$ cat src/rtl/serial_adder_pkg.sv
// Shared types and helpers for the bit-serial add/subtract engine.
package serial_adder_pkg;

    typedef enum logic [1:0] {
        IDLE = 2'd0,
        RUN  = 2'd1,
        DONE = 2'd2
    } state_e;

    localparam int DEFAULT_WIDTH = 8;

    // Bit-counter width; clamps to one bit so a degenerate width still elaborates.
    function automatic int cnt_width(input int width);
        return (width < 2) ? 1 : $clog2(width);
    endfunction

endpackage

$ cat src/rtl/serial_adder_ctrl_fa_cell.sv
// One-bit full-adder cell, reused every cycle by the serial controller.
module fa_cell (
    input  logic x,
    input  logic y,
    input  logic c,
    output logic s,
    output logic co
);

    assign s  = x ^ y ^ c;
    assign co = (x & y) | ((x ^ y) & c);

endmodule

$ cat src/rtl/serial_adder_ctrl.sv
// Bit-serial add/subtract controller: shifts operands LSB-first through one full-adder cell.
//  state | meaning
//  IDLE  | waiting for operands, in_ready high
//  RUN   | one result bit per edge, WIDTH edges
//  DONE  | result held until downstream accepts
module serial_adder_ctrl
    import serial_adder_pkg::*;
#(
    parameter int WIDTH = DEFAULT_WIDTH,
    parameter int CNT_W = cnt_width(WIDTH)
) (
    input  logic             clk,
    input  logic             rst_n,
    input  logic             in_valid,
    output logic             in_ready,
    input  logic [WIDTH-1:0] a,
    input  logic [WIDTH-1:0] b,
    input  logic             sub,
    output logic             out_valid,
    input  logic             out_ready,
    output logic [WIDTH-1:0] sum,
    output logic             cout,
    output logic             ovf,
    output logic             busy
);

    localparam logic [CNT_W-1:0] CNT_LAST   = CNT_W'(WIDTH - 1);
    localparam logic [CNT_W-1:0] CNT_MSB_IN = CNT_W'(WIDTH - 2);

    state_e           state_q, state_d;
    logic [WIDTH-1:0] a_sr_q, a_sr_d;
    logic [WIDTH-1:0] b_sr_q, b_sr_d;
    logic [WIDTH-1:0] sum_sr_q, sum_sr_d;
    logic [CNT_W-1:0] count_q, count_d;
    logic             carry_q, carry_d;
    logic             cin_msb_q, cin_msb_d;
    logic             cout_q, cout_d;
    logic             ovf_q, ovf_d;
    logic             fa_sum, fa_cout;

    fa_cell u_fa (
        .x  (a_sr_q[0]),
        .y  (b_sr_q[0]),
        .c  (carry_q),
        .s  (fa_sum),
        .co (fa_cout)
    );

    always_comb begin
        state_d   = state_q;
        a_sr_d    = a_sr_q;
        b_sr_d    = b_sr_q;
        sum_sr_d  = sum_sr_q;
        count_d   = count_q;
        carry_d   = carry_q;
        cin_msb_d = cin_msb_q;
        cout_d    = cout_q;
        ovf_d     = ovf_q;
        case (state_q)
            IDLE: begin
                if (in_valid) begin
                    // Subtract as A + ~B + 1, the +1 entering as the initial carry.
                    a_sr_d  = a;
                    b_sr_d  = sub ? ~b : b;
                    carry_d = sub;
                    count_d = '0;
                    state_d = RUN;
                end
            end
            RUN: begin
                sum_sr_d = {fa_sum, sum_sr_q[WIDTH-1:1]};
                a_sr_d   = a_sr_q >> 1;
                b_sr_d   = b_sr_q >> 1;
                carry_d  = fa_cout;
                count_d  = count_q + CNT_W'(1);
                if (count_q == CNT_MSB_IN) begin
                    cin_msb_d = fa_cout;
                end
                if (count_q == CNT_LAST) begin
                    cout_d  = fa_cout;
                    ovf_d   = cin_msb_q ^ fa_cout;
                    state_d = DONE;
                end
            end
            DONE: begin
                if (out_ready) begin
                    state_d = IDLE;
                end
            end
            default: state_d = IDLE;
        endcase
    end

    always_ff @(posedge clk or negedge rst_n) begin
        if (!rst_n) begin
            state_q   <= IDLE;
            a_sr_q    <= '0;
            b_sr_q    <= '0;
            sum_sr_q  <= '0;
            count_q   <= '0;
            carry_q   <= 1'b0;
            cin_msb_q <= 1'b0;
            cout_q    <= 1'b0;
            ovf_q     <= 1'b0;
        end else begin
            state_q   <= state_d;
            a_sr_q    <= a_sr_d;
            b_sr_q    <= b_sr_d;
            sum_sr_q  <= sum_sr_d;
            count_q   <= count_d;
            carry_q   <= carry_d;
            cin_msb_q <= cin_msb_d;
            cout_q    <= cout_d;
            ovf_q     <= ovf_d;
        end
    end

    assign in_ready  = (state_q == IDLE);
    assign busy      = (state_q == RUN);
    assign out_valid = (state_q == DONE);
    assign sum       = sum_sr_q;
    assign cout      = cout_q;
    assign ovf       = ovf_q;

endmodule

$ cat config.mk
export PLATFORM = ihp-sg13g2
export DESIGN_NAME = serial_adder_ctrl
export DESIGN_NICKNAME = d
export VERILOG_FILES = /design/src/rtl/serial_adder_pkg.sv /design/src/rtl/serial_adder_ctrl_fa_cell.sv /design/src/rtl/serial_adder_ctrl.sv
export SDC_FILE = /design/constraint.sdc
export NUM_CORES = 1
export LEC_CHECK = 0
export BUFFER_PORTS_ARGS = -buffer_cell sg13g2_buf_2
export CORE_UTILIZATION = 59
export CTS_CLUSTER_DIAMETER = 80
export DETAILED_ROUTE_END_ITERATION = 8
export PLACE_DENSITY = 0.86
export SYNTH_ARGS = -nofsm -noshare
export SYNTH_HDL_FRONTEND = slang
export SYNTH_HIERARCHICAL = 1
export SYNTH_SLANG_ARGS = --single-unit
$ cat constraint.sdc
create_clock -name clk -period 2.5 [get_ports clk]
set_input_delay 0.125 -clock clk [delete_from_list [all_inputs] [get_ports clk]]
set_output_delay 0.125 -clock clk [all_outputs]
set_load 0.02 [all_outputs]
$ cat ihp-sg13g2_excerpts/config.mk
# From ihp-sg13g2/config.mk (excerpt)
# A value set with ?= is a default, which the design's own settings replace.
export DONT_USE_CELLS += \
sg13g2_lgcp_1 \
sg13g2_sighold \
sg13g2_slgcp_1 \
sg13g2_dfrbp_2
export MIN_ROUTING_LAYER    ?= Metal2
export MAX_ROUTING_LAYER    ?= Metal5
$ cat ihp-sg13g2_excerpts/tech.lef
# From ihp-sg13g2/lef/sg13g2_tech.lef (excerpt)
LAYER Metal2
  TYPE ROUTING ;
  DIRECTION VERTICAL ;
  PITCH 0.48 ;
  WIDTH 0.20 ;
END Metal2
LAYER Metal3
  TYPE ROUTING ;
  DIRECTION HORIZONTAL ;
  PITCH 0.42 ;
  WIDTH 0.20 ;
END Metal3
LAYER Metal4
  TYPE ROUTING ;
  DIRECTION VERTICAL ;
  PITCH 0.48 ;
  WIDTH 0.20 ;
END Metal4
LAYER Metal5
  TYPE ROUTING ;
  DIRECTION HORIZONTAL ;
  PITCH 0.42 ;
  WIDTH 0.20 ;
END Metal5
# From ihp-sg13g2/lef/sg13g2_stdcell.lef (excerpt)
SITE CoreSite
  CLASS CORE ;
  SIZE 0.48 BY 3.78 ;
END CoreSite
$ cat ihp-sg13g2_excerpts/setRC.tcl
# From ihp-sg13g2/setRC.tcl (excerpt)
# kohm/um and pF/um, for estimates until the routed wires are extracted.
set_layer_rc -layer Metal2 -resistance 2.53519E-03 -capacitance 1.69121E-04
set_layer_rc -layer Metal3 -resistance 1.54329E-03 -capacitance 1.82832E-04
set_layer_rc -layer Metal4 -resistance 6.31424E-04 -capacitance 1.66454E-04
set_layer_rc -layer Metal5 -resistance 6.84051E-04 -capacitance 8.57431E-05
set_wire_rc -signal -resistance 2.07259E-03 -capacitance 1.73072E-04
set_wire_rc -clock -resistance 2.48603E-03 -capacitance 1.44812E-04
$ cat ihp-sg13g2_excerpts/cells.lib
/* Parts of the Liberty data used for synthesis and timing (excerpt, values as in the source).
   Cells: for some kinds of gate, the type with the most instances after synthesis of the first run.
   It also covers part of the worst setup path after synthesis of the first run. Delay tables are
   given for some arcs of that path, cut to the rows and columns near its slews and loads. Where
   several tables fit an arc's edges, the slowest sets its delay; tables that set no delay on this
   path are left out. Other cells, attributes and tables are omitted. */
/* ihp-sg13g2/lib/sg13g2_stdcell_typ_1p20V_25C.lib */
library (sg13g2_stdcell_typ_1p20V_25C) {
  delay_model : table_lookup;
  capacitive_load_unit (1,pf);
  leakage_power_unit : "1pW";
  time_unit : "1ns";
  voltage_unit : "1V";
  nom_temperature : 25;
  nom_voltage : 1.2;
  operating_conditions (sg13g2_stdcell_typ_1p20V_25C) {
    process : 1;
    temperature : 25;
    voltage : 1.2;
  }
  lu_table_template (TIMING_DELAY_7x7ds1) {
    variable_1 : input_net_transition;
    variable_2 : total_output_net_capacitance;
  }
  cell (sg13g2_buf_8) {
    area : 23.5872;
    pin (X) {
      direction : "output";
      function : "A";
      timing () {
        related_pin : "A";
        timing_sense : positive_unate;
        timing_type : combinational;
        cell_fall (TIMING_DELAY_7x7ds1) {
          index_1 ("0.0186, 0.0966");
          index_2 ("0.001, 0.1872, 0.312");
          values ( \
            "0.0630408, 0.128584, 0.164302", \
            "0.100198, 0.166951, 0.202729" \
          );
        }
      }
    }
    pin (A) {
      direction : "input";
      capacitance : 0.00856578;
      rise_capacitance : 0.00870885;
      fall_capacitance : 0.00842272;
    }
  }
  cell (sg13g2_dfrbpq_1) {
    area : 48.9888;
    cell_leakage_power : 510.516;
    pin (Q) {
      direction : "output";
      function : "IQ";
      timing () {
        related_pin : "CLK";
        timing_sense : non_unate;
        timing_type : rising_edge;
        cell_fall (TIMING_DELAY_7x7ds1) {
          index_1 ("0.0186, 0.0966");
          index_2 ("0.001, 0.0234");
          values ( \
            "0.154285, 0.209118", \
            "0.191894, 0.246853" \
          );
        }
      }
    }
    pin (CLK) {
      direction : "input";
      capacitance : 0.00276968;
      rise_capacitance : 0.00296935;
      fall_capacitance : 0.00253673;
    }
    pin (D) {
      direction : "input";
      capacitance : 0.00141962;
      rise_capacitance : 0.00140953;
      fall_capacitance : 0.00142972;
    }
    pin (RESET_B) {
      direction : "input";
      capacitance : 0.00508666;
      rise_capacitance : 0.00509659;
      fall_capacitance : 0.00507838;
    }
    ff (IQ,IQN) {
      clear : "RESET_B'";
      clocked_on : "CLK";
      next_state : "D";
    }
  }
  cell (sg13g2_mux2_1) {
    area : 18.144;
    pin (X) {
      direction : "output";
      function : "(!S*A0)+(S*A1)";
      timing () {
        related_pin : "S";
        timing_sense : negative_unate;
        timing_type : combinational;
        when : "(A0 * !A1)";
        cell_fall (TIMING_DELAY_7x7ds1) {
          index_1 ("0.0186, 0.0966");
          index_2 ("0.001, 0.0234, 0.039");
          values ( \
            "0.138607, 0.204684, 0.240811", \
            "0.171992, 0.237997, 0.274246" \
          );
        }
      }
    }
    pin (A0) {
      direction : "input";
      capacitance : 0.00278055;
      rise_capacitance : 0.00282301;
      fall_capacitance : 0.00273808;
    }
    pin (A1) {
      direction : "input";
      capacitance : 0.00288461;
      rise_capacitance : 0.0029269;
      fall_capacitance : 0.00284232;
    }
    pin (S) {
      direction : "input";
      capacitance : 0.00505031;
      rise_capacitance : 0.00509659;
      fall_capacitance : 0.00500403;
    }
  }
  cell (sg13g2_nand2b_2) {
    area : 14.5152;
    pin (Y) {
      direction : "output";
      function : "!(!A_N*B)";
      timing () {
        related_pin : "A_N";
        timing_sense : positive_unate;
        timing_type : combinational;
        cell_fall (TIMING_DELAY_7x7ds1) {
          index_1 ("0.0186, 0.0966");
          index_2 ("0.001, 0.0468, 0.078");
          values ( \
            "0.0842136, 0.188233, 0.254974", \
            "0.122387, 0.226631, 0.293458" \
          );
        }
      }
    }
    pin (A_N) {
      direction : "input";
      capacitance : 0.00219968;
      rise_capacitance : 0.00223209;
      fall_capacitance : 0.00216728;
    }
    pin (B) {
      direction : "input";
      capacitance : 0.00561566;
      rise_capacitance : 0.00570838;
      fall_capacitance : 0.00552294;
    }
  }
  cell (sg13g2_nand3_1) {
    area : 9.072;
    cell_leakage_power : 87.1848;
    pin (Y) {
      direction : "output";
      function : "!(A*B*C)";
    }
    pin (A) {
      direction : "input";
      capacitance : 0.00287977;
      rise_capacitance : 0.00291574;
      fall_capacitance : 0.0028438;
    }
    pin (B) {
      direction : "input";
      capacitance : 0.00300949;
      rise_capacitance : 0.00311491;
      fall_capacitance : 0.00290407;
    }
    pin (C) {
      direction : "input";
      capacitance : 0.00297917;
      rise_capacitance : 0.00310025;
      fall_capacitance : 0.00285809;
    }
  }
  cell (sg13g2_nor3_2) {
    area : 16.3296;
    pin (Y) {
      direction : "output";
      function : "!(A+B+C)";
      timing () {
        related_pin : "B";
        timing_sense : negative_unate;
        timing_type : combinational;
        cell_rise (TIMING_DELAY_7x7ds1) {
          index_1 ("0.0186, 0.0966, 0.174");
          index_2 ("0.001, 0.0468");
          values ( \
            "0.0646975, 0.269395", \
            "0.0892436, 0.298488", \
            "0.103805, 0.324675" \
          );
        }
      }
    }
    pin (A) {
      direction : "input";
      capacitance : 0.00575969;
      rise_capacitance : 0.00569391;
      fall_capacitance : 0.00582547;
    }
    pin (B) {
      direction : "input";
      capacitance : 0.0057518;
      rise_capacitance : 0.00575015;
      fall_capacitance : 0.00575344;
    }
    pin (C) {
      direction : "input";
      capacitance : 0.00557185;
      rise_capacitance : 0.00574315;
      fall_capacitance : 0.00540054;
    }
  }
  cell (sg13g2_o21ai_1) {
    area : 9.072;
    cell_leakage_power : 126.64;
    pin (Y) {
      direction : "output";
      function : "!((A1+A2)*B1)";
    }
    pin (A1) {
      direction : "input";
      capacitance : 0.00337155;
      rise_capacitance : 0.00346418;
      fall_capacitance : 0.00327892;
    }
    pin (A2) {
      direction : "input";
      capacitance : 0.0033406;
      rise_capacitance : 0.00352754;
      fall_capacitance : 0.00315366;
    }
    pin (B1) {
      direction : "input";
      capacitance : 0.00320963;
      rise_capacitance : 0.00329962;
      fall_capacitance : 0.00311964;
    }
  }
}
**The excerpt's cells in the synthesized netlist of the first run**

Instances and area:

| cell type | number | area of all instances (sq um) |
|---|---|---|
| dfrbpq_1 | 33 | 1616.6 |
| o21ai_1 | 22 | 199.6 |
| nand3_1 | 20 | 181.4 |
| mux2_1 | 13 | 235.9 |
| buf_8 | 3 | 70.8 |
| nor3_2 | 2 | 32.7 |
| nand2b_2 | 1 | 14.5 |
| types not in the excerpt (15) | 60 | 607.1 |
| total | 154 | 2958.6 |

**Worst setup path after synthesis of the first run, arc by arc**

Ideal clock, no wire load.

- Path type: reg2reg
- Launch clock arrival: 0.0000 ns

Arc by arc:

| cell type | arc | edge in and out | input transition (ns) | fanout | load capacitance (pF) | arc delay (ns) | arrival at the output (ns) |
|---|---|---|---|---|---|---|---|
| dfrbpq_1 | CLK -> Q | rise -> fall | 0.0000 | 6 | 0.0145 | 0.1784 | 0.1784 |
| nand2b_2 | A_N -> Y | fall -> fall | 0.0532 | 3 | 0.0198 | 0.1438 | 0.3222 |
| buf_8 | A -> X | fall -> fall | 0.0728 | 10 | 0.0489 | 0.1059 | 0.4281 |
| nor3_2 | B -> Y | fall -> rise | 0.0353 | 1 | 0.0051 | 0.0883 | 0.5164 |
| mux2_1 | S -> X | rise -> fall | 0.0732 | 1 | 0.0014 | 0.1633 | 0.6797 |

- Arrival: 0.6797 ns
- Data required time: 2.3780 ns
- Slack: 1.6983 ns

==> results of run 1 <==
-- logic make-up after synthesis --
| logic type | share of synthesized area (%) |
|---|---|
| AO/OA/AOI/OAI | 13.65 |
| XOR/XNOR | 5.397 |
| buffers and inverters | 5.274 |
| flip-flops | 54.64 |
| multiplexers | 7.972 |
| AND/OR/NAND/NOR | 13.06 |
-- worst max-delay path, stage by stage (launching register included) --
cell and delay [ns]:
dfrbpq_1 0.28, nand2b_2 0.15, inv_2 0.06, buf_1 0.17, buf_2 0.15
-- flip-flops by register name (all words and copies together), names as in the netlist --
register,count
a_sr_q,8
ovf,1
carry_q,1
state_q,2
cin_msb_q,1
sum,8
b_sr_q,8
cout,1
count_q,3
-- report_power, final --
group / total [mW] / internal [mW] / switching, mW
combinational: 0.549 / 0.260 / 0.290
clock: 0.272 / 0.140 / 0.132
sequential: 1.13 / 1.02 / 0.115
total: 1.95 / 1.42 / 0.536
-- layout make-up --
class	count	area, um^2	area share (%)
clock buffer	9	130.6	3.830
clock inverter	7	38.10	1.117
inverter	4	23.59	0.6915
multi-input combinational	107	1187	34.79
sequential	33	1617	47.39
timing repair buffer	49	415.5	12.18
-- cells in the mapped netlist --
cell | number | area (um^2)
dfrbpq_1 | 33 | 1617
o21ai_1 | 22 | 199.6
nand3_1 | 20 | 181.4
a22oi_1 | 18 | 195.3
mux2_1 | 13 | 235.9
xor2_1 | 9 | 130.6
buf_2 | 6 | 54.43
nand2_1 | 6 | 43.55
nor2_1 | 4 | 29.03
buf_8 | 3 | 70.76
inv_1 | 3 | 16.33
nand2b_1 | 3 | 27.22
nor2b_1 | 2 | 18.14
nor3_1 | 2 | 18.14
nor3_2 | 2 | 32.66
xnor2_1 | 2 | 29.03
a21oi_1 | 1 | 9.072
buf_1 | 1 | 7.258
inv_2 | 1 | 7.258
nand2b_2 | 1 | 14.52
nor2b_2 | 1 | 12.70
or2_1 | 1 | 9.072
-- stage by stage --
step	area, um^2	power [mW]	setup slack [ns]	hold slack (ns)
after floorplan	2959	1.528	1.698	0.2220
after global placement	3242	1.652	1.448	0.2811
after detailed placement	3242	1.691	1.403	0.2977
after CTS	3411	1.962	1.331	0.07898
after global routing	3411	2.063	1.241	0.07125
final	3411	1.954	1.347	0.08249
-- cells in the final DEF (no fill, tap or decap) --
cell	count
dfrbpq_1	33
o21ai_1	22
nor3_2	2
nor3_1	2
nand2_1	6
nor2b_1	2
a22oi_1	18
buf_4	9
buf_1	16
mux2_1	13
xor2_1	9
nor2b_2	1
inv_1	10
buf_2	33
nand2b_1	3
inv_2	1
xnor2_1	2
a21oi_1	1
nand3_1	20
or2_1	1
nor2_1	4
nand2b_2	1
-- metal layers --
metal | vias up | track usage [%] | wire length [um]
Metal1 | 685 | - | -
Metal2 | 600 | 18.72 | 2869
Metal3 | 31 | 11.56 | 2279
Metal4 | 0 | 0.1754 | 190
Metal5 | - | 0 | 0
-- worst paths after layout --
check,from,endpoint
worst max-delay path,state_q[0]$_DFFE_PN0P_,busy
worst min-delay path,a[7],a_sr_q[7]$_DFFE_PN0P_
min in group asynchronous,rst_n,b_sr_q[5]$_DFFE_PN0P_
worst max register to register,state_q[0]$_DFFE_PN0P_,b_sr_q[2]$_DFFE_PN0P_
max in group asynchronous,rst_n,sum[5]$_DFFE_PN0P_
worst min register to register,a_sr_q[1]$_DFFE_PN0P_,a_sr_q[1]$_DFFE_PN0P_
==> summary.txt, run 1 <==
Status
  • Status: completed

Yosys
  • Synth Cell Area: about 3000 um^2
  • Register area share after synthesis: 54.64%
  • Unique masters post-synth: 22
  • Syn_nets: 175
  • Register bit total from synthesis: 33
  • YS warnings: 4
  • Cell count after synthesis: 154
  • Syn Area/Cell: 19.22 um^2

Placed design
  • Port bufs: 33
  • GPL Wtd Cong: between 0.4 and 0.5
  • Dpl hpwl: 4.014 mm
  • Cells after DPL: between 150 and 200

CTS
  • Clock transition at path regs: 0.04 ns
  • Root Driver: buf_4
  • CTS sink count: 33
  • CTS tree: done
  • Worst skew pair latency: roughly 0.22 ns
  • Total number of H-tree levels: 3
  • Hold buffer count at cts: 0
  • Total CTS buffers: 9
  • CTS max path bufs: 2
  • Post-CTS sizing: 0
  • Setup bufs post-CTS: 0

Floorplan
  • Starting Density: 61.64%
  • IO Count: 34
  • FP Rows: 18
  • Die Area: 11,200 um^2
  • Die H: 105.8 um
  • DIE WIDTH: 105.8 um
  • Core box area: just under 5000 um^2
  • Well Taps: 0

Detailed routing
  • Post-Route WL: 5.339 mm
  • Vias: 1,316
  • Post-DRT Antenna Nets: 0
  • Avg WL per Cell: 25.55 um
  • Drt first-iter violations: 116
  • Vias per cell: 6.297
  • Remaining DRCs: 0
  • DR pass1 iterations: 4

Global route
  • Initial antenna violation count: 0
  • First-pass GRT wire length: 8.899 mm
  • Gr usage total: 7.393%
  • Largest net degree at the start of global routing: 9
  • Vias in the first global route: roughly 1,400
  • Gr ovfl total: 0

Hold path
  • Hold path cells: 3
  • Hold Crit Class: in2reg

STA
  • Final Setup Violations: 0
  • Clk_skew: 0.004801 ns
  • Final hold vios: 0
  • Final worst-path cycle share: 46.12%
  • Slew @ Worst Pin: 0.2656 ns
  • Setup TNS: 0 ns
  • Fmax: between 0.8 and 0.9 GHz
  • RSZ-0062 raised after global routing: false
  • Slew headroom: 89.41%
  • Max-slew violations: 0
  • Final min period: 1.153 ns
  • Max-fanout violation count: 0

Worst setup path
  • CP Launch Type: register
  • Critical Path AT: 1.03 ns
  • CP Capture Type: output port
  • FF-to-FF path depth: 5
  • Reg2reg setup slack: 1.47 ns
  • Crit-path max FO: 8
  • Worst Path Required: 2.38 ns
  • Critical setup path kind: reg2out

Flow run
  • Max Cap Viol: 0

Cells and area
  • Fin cells: 209
  • Util after Layout: 71.05%
  • Area Overhead vs Synth: 15.27%
  • Share of layout cells above drive strength 1: between 20% and 30%
  • Layout Nets: 225
  • Antenna cell count: 0
  • Fill cells: 222

Power
  • VDD IR max: 4.053 mV
  • Power Density: 572.8 nW/um^2
  • Leak Pwr: 107.1 nW
(Power assumes the default switching activity.)
==> inputs of run 2 (changes only) <==
ABC_AREA = 1   (was default)
CORE_UTILIZATION = 50   (was 59)
PLACE_DENSITY = 0.77   (was 0.86)
clock period = 1 ns   (was 2.5 ns; I/O delays follow)
==> run 2 against run 1 <==
Via count up 11%. Clock power rose to 2.5 times the previous value. Sequential share of layout area down 3.4 points. Synthesized cell count up 42%. Die area up 17%. Wire length up 2.6%. Register-to-register slack worse by 1.4 ns. Combinational power rose to 3.0 times the previous value. Cell area up 7.8%. Flip-flop and latch count unchanged. Largest power group unchanged. Core utilization down 9.3 points. Highest routed layer unchanged. Sequential power up 150%.
==> summary.txt, run 2 <==
Floorplan
  • Die Area: 13,050 um^2
  • IO Count: 34
  • Die H: between 100 and 150 um
  • DIE WIDTH: around 110 um
  • Well Taps: 0
  • Core box area: slightly below 6000 um^2
  • FP Rows: 20
  • Starting Density: about 53%

CTS
  • CTS sink count: 33
  • Worst skew pair latency: ~0.23 ns
  • Root Driver: buf_4
  • CTS tree: done
  • CTS max path bufs: 2
  • Hold buffer count at cts: 0
  • Clock transition at path regs: 0.04 ns
  • Total CTS buffers: 9
  • Total number of H-tree levels: 3

Power
  • VDD IR max: 25.42 mV
  • Power Density: 1392 nW/um^2
  • Leak Pwr: 156.0 nW

Detailed routing
  • Metal3 Wirelength: 2.429 mm
  • DR WL Metal4: about 96 um
  • Remaining DRCs: 0
  • Vias per cell: 5.192
  • Post-DRT Antenna Nets: 0
  • Metal2 Wirelength: 2.954 mm
  • Avg WL per Cell: about 20 um
  • Top Metal Used: Metal4
  • Post-Route WL: 5.480 mm
  • DR pass1 iterations: 4
  • Drt first-iter violations: 64
  • Vias: 1,459

STA
  • Clk_skew: 0.007078 ns
  • Final worst-path cycle share: a little over nine tenths
  • Max-slew violations: 0
  • Min setup slack post-route: ~0.05 ns
  • Final hold vios: 0
  • Fmax: 1.053 GHz
  • Final min period: between 0.9 and 1 ns
  • Max-fanout violation count: 0
  • Final Setup Violations: 0
  • RSZ-0062 raised after global routing: true
  • Slew headroom: 91.13%
  • Slew @ Worst Pin: roughly 0.22 ns

Yosys
  • Syn Area/Cell: 14.40 um^2
  • Post-synth top cells: 106 x nand2_1, 33 x dfrbpq_1, 19 x nand3_1
  • Unique masters post-synth: 14
  • Cell with the most instances after synthesis: nand2_1
  • Top cells by area, synth: dfrbpq_1 52%, nand2_1 25%, nand3_1 5.5%
  • Synth Flop Type: dfrbpq_1
  • Register area share after synthesis: 51.50%
  • Synth Cell Area: 3139 um^2
  • Cell count after synthesis: 218
  • Syn_nets: roughly 240
  • Synth top area share: 51.50%
  • YS warnings: 4
  • Area leader, netlist: dfrbpq_1
  • Register bit total from synthesis: 33

Worst setup path
  • Crit-path max FO: 8
  • CP Capture Type: output port
  • Critical Path AT: around 0.90 ns
  • Critical setup path kind: reg2out
  • Worst Path Required: roughly 0.95 ns
  • CP Launch Type: register

Cells and area
  • Commonest cells after routing, fill and taps aside: 106 x nand2_1, 37 x buf_2, 32 x dfrbpq_1
  • Layout Nets: slightly below 300
  • Util after Layout: between 60% and 70%
  • Leading cell type in the layout, fill and taps excluded: nand2_1
  • Share of layout cells above drive strength 1: about a fifth
  • Final instance area: ~3700 um^2
  • Antenna cell count: 0
  • Area Overhead vs Synth: 17.11%
  • Fin cells: 281

Placed design
  • Dpl hpwl: 4.307 mm
  • Cells after DPL: 264
  • Placement-stage cell area: 3485 um^2
  • GPL Wtd Cong: 0.4870
  • DP Worst Slack: 0.06624 ns
  • Port bufs: 33

Global route
  • Gr ovfl total: 0
  • Vias in the first global route: 1,555
  • Gr usage total: 6.364%
  • Largest net degree at the start of global routing: 9
  • Initial antenna violation count: 0
  • First-pass GRT wire length: 8.920 mm

Status
  • Status: completed

Flow run
  • Max Cap Viol: 0

Hold path
  • Hold Crit Class: in2reg
-- run 2: cell types whose count changed in the layout (fill, tap and decap cells not counted), sizes merged, moves of 7 or more --
cell   before  now
xor2        9    1
nand2       6  109
mux2       13    0
inv        11   22
buf        58   65
a22oi      18    0
xnor2       2    9
o21ai      22   15
-- run 2: power breakdown --
part           internal (mW)  switching (mW)
logic                  0.649           0.978
clock network          0.350           0.333
registers               2.57           0.240
total                   3.57            1.55
-- run 2: metal layers --
| layer | track usage [%] | up-vias |
|---|---|---|
| Metal5 | 0 | - |
| Metal4 | 0 | 0 |
| Metal3 | 10.46 | 24 |
| Metal2 | 15.59 | 610 |
| Metal1 | - | 825 |
-- run 2: critical path, stage by stage, from the launching register on --
cell      delay [ns]
dfrbpq_2        0.24
inv_1           0.05
nor2_2          0.12
buf_4           0.16
buf_2           0.11
-- run 2: final cells by class --
type	instances	area [um^2]
clock buffer	9	130.6
fill	344	2275
multi-input combinational	161	1321
inverter	15	87.09
clock inverter	7	38.10
timing repair buffer	56	480.8
sequential	33	1618
-- run 2: cell families after synthesis --
| kind of cell | synth area share (%) |
|---|---|
| AO/OA/AOI/OAI | 4.335 |
| XOR/XNOR | 4.624 |
| buffers and inverters | 6.532 |
| flip-flops | 51.50 |
| AND/OR/NAND/NOR | 33.01 |
-- run 2: timing repair --
item	CTS	global route
pin swaps	0	1
setup buffers	0	1
setup endpoints to repair	1	6
gates cloned	0	0
resized for setup	2	2
-- run 2: worst paths after layout --
path | cells after the start | start | slack, ns | end
max | 4 | state_q[0]$_DFFE_PN0P_ | 0.05 | busy
max in group asynchronous | 2 | rst_n | 0.65 | a_sr_q[6]$_DFFE_PN0P_
min reg2reg | 2 | cout$_DFFE_PN0P_ | 0.29 | cout$_DFFE_PN0P_
min | 3 | a[7] | 0.02 | a_sr_q[7]$_DFFE_PN0P_
min in group asynchronous | 1 | rst_n | 0.05 | ovf$_DFFE_PN0P_
max reg2reg | 8 | b_sr_q[0]$_DFFE_PN0P_ | 0.11 | ovf$_DFFE_PN0P_
-- run 2: metrics by stage --
stage	TNS (ns)	hold slack, ns	power, mW
4_1_cts	0	0.007755	5.125
2_1_floorplan	0	0.1470	3.955
6_report	0	0.01513	5.117
3_3_place_gp	0	0.2436	4.363
5_1_grt	-0.04152	0.0007575	5.472
3_5_place_dp	0	0.2392	4.430
==> inputs of run 3 (changes only) <==
CORE_UTILIZATION = 55   (was 50)
PLACE_DENSITY = 0.8   (was 0.77)
clock period = 0.9 ns   (was 1 ns; I/O delays follow)
==> run 3 against run 2 <==
Wire length decreased by 6.3%. Non-clock buffer count increased by 5. Count of clock-buffer cells in the layout unchanged. First-iteration DRC count increased by 31%. Largest power group unchanged.
==> summary.txt, run 3 (synthesis results as in run 2) <==
STA
  • RSZ-0062 raised after global routing: true
  • Max-slew violations: 0
  • Final Setup Violations: 0
  • Slew @ Worst Pin: 0.2350 ns
  • Final hold vios: 0
  • Final worst-path cycle share: between 90 and 100%
  • Clk_skew: roughly 0.0049 ns
  • Min Hold Slack: 0.02637 ns
  • Slew headroom: between 90% and 100%
  • Fmax: 1.197 GHz
  • Final min period: 0.8353 ns
  • Max-fanout violation count: 0

Floorplan
  • Well Taps: 0
  • Die H: around 110 um
  • Core box area: 5378 um^2
  • DIE WIDTH: 110.5 um
  • FP Rows: 19
  • Starting Density: about three fifths
  • Die Area: 12,220 um^2
  • IO Count: 34

Cells and area
  • Leading cell type in the layout, fill and taps excluded: nand2_1
  • Antenna cell count: 0
  • Fin cells: approximately 290
  • Commonest cells after routing, fill and taps aside: 105 x nand2_1, 37 x buf_2, 30 x dfrbpq_1
  • Layout Nets: 302
  • Final instance area: 3779 um^2
  • Area Overhead vs Synth: 20.40%
  • Share of layout cells above drive strength 1: between 20% and 30%

Worst setup path
  • Most frequent CP cell: inv_1
  • Worst path max stage delay: 0.19 ns
  • Crit-path max FO: 3
  • Critical setup path kind: reg2reg
  • Reg2reg setup slack: 0.06 ns
  • FF-to-FF path depth: 8
  • CP delay by family, top: buffers and inverters
  • Worst Path Required: 1.00 ns
  • Critical path launch point: a_sr_q[0]$_DFFE_PN0P_
  • CP Capture Type: register
  • Critical Path AT: 0.94 ns
  • CP Launch Type: register
  • Crit path cell chain: inv_1 > nand2_2 > inv_1 > o21ai_1 > buf_2 > buf_1 > nand3_1 > nand2_1
  • Worst R2R Start: a_sr_q[0]$_DFFE_PN0P_
  • Worst R2R End: cin_msb_q$_DFFE_PN0P_
  • Worst path slowest cell: dfrbpq_2
  • Buffers plus inverters on the worst setup path: 4

Power
  • VDD IR max: about 13 mV
  • Leak Pwr: roughly 120 nW
  • Final Power: 5.791 mW
  • Power Density: 1532 nW/um^2

Detailed routing
  • Remaining DRCs: 0
  • Post-Route WL: 5.133 mm
  • Post-DRT Antenna Nets: 0
  • Metal3 Wirelength: roughly 2.2 mm
  • Vias per cell: approximately 5.1
  • Metal2 Wirelength: 2.874 mm
  • DR WL Metal4: just over 90 um
  • DR pass1 iterations: 4
  • Avg WL per Cell: 17.95 um
  • Vias: approximately 1,500
  • Drt first-iter violations: 84

Placed design
  • GPL Wtd Cong: 0.5024
  • Cells after DPL: 267
  • Port bufs: 33
  • Placement-stage cell area: 3529 um^2
  • Dpl hpwl: just over 4 mm

Global route
  • Gr ovfl total: 0
  • Initial antenna violation count: 0
  • Largest net degree at the start of global routing: 9
  • Gr usage total: 6.326%
  • First-pass GRT wire length: 8.488 mm
  • Vias in the first global route: 1,502

Hold path
  • Hold Crit Class: in2reg
  • Min-Delay Endpoint: state_q[1]$_DFFE_PN0P_
  • HP Start: out_ready
  • Hold path cells: 3

CTS
  • Root Driver: buf_4
  • CTS tree: done
  • Clock transition at path regs: 0.04 ns
  • Total number of H-tree levels: 3
  • CTS max path bufs: 2
  • Total CTS buffers: 9
  • Worst skew pair latency: 0.22 ns
  • CTS sink count: 33

Status
  • Status: completed

Flow run
  • Max Cap Viol: 0
[run 3: per-layer routing]
metal	global-route usage, %	part of all wire [%]
Metal2	16.95	56
Metal3	9.340	42
Metal4	0	1.8
Metal5	0	0
[run 3: metrics by stage]
stage               setup WS [ns]  utilization [%]    TNS, ns
floorplan                 0.02752                -          0
global placement          0.05802            65.62          0
detailed placement        0.03039            65.62          0
CTS                       0.01254            69.30          0
global route            -0.005868            70.28  -0.006205
finish                    0.06472            70.28          0
[run 3: worst max path at each step]
stage                            endpoint  slack [ns]  cells past startpoint
floorplan           b_sr_q[6]$_DFFE_PN0P_        0.03                      6
detailed placement  cin_msb_q$_DFFE_PN0P_        0.03                      7
global route          carry_q$_DFFE_PN0P_      -0.006                      7
global placement    cin_msb_q$_DFFE_PN0P_        0.06                      7
CTS                 cin_msb_q$_DFFE_PN0P_        0.01                      7
finish              cin_msb_q$_DFFE_PN0P_        0.06                      8
[run 3: timing repair]
| item | in CTS | in global routing |
|---|---|---|
| setup endpoints to repair | 2 | 8 |
| gates resized for setup | 4 | 9 |
| hold buffers | 1 | 0 |
| hold endpoints to repair | 1 | 0 |
| pin swaps | 0 | 1 |
| setup buffers | 0 | 3 |
[run 3: layout make-up]
class                           count  area (um^2)
Timing Repair Buffer               61        573.4
Clock buffer                        9        130.6
Clock inverter                      7        38.10
Sequential cell                    33         1622
Multi-Input combinational cell    161         1328
Inverter                           15        87.09
Fill cell                         284         1598
[run 3: worst register-to-register path, delay by kind of cell, from the launching register on]
kind | cells | stage delay, ns
compound gates | 1 | 0.09
buf+inv | 4 | 0.26
flops | 1 | 0.19
simple gates | 3 | 0.17
[run 3: power by group]
group          switching (mW)  internal, mW
Combinational            1.11         0.848
Sequential              0.242          2.86
Clock                   0.343         0.389
Total                    1.69          4.10
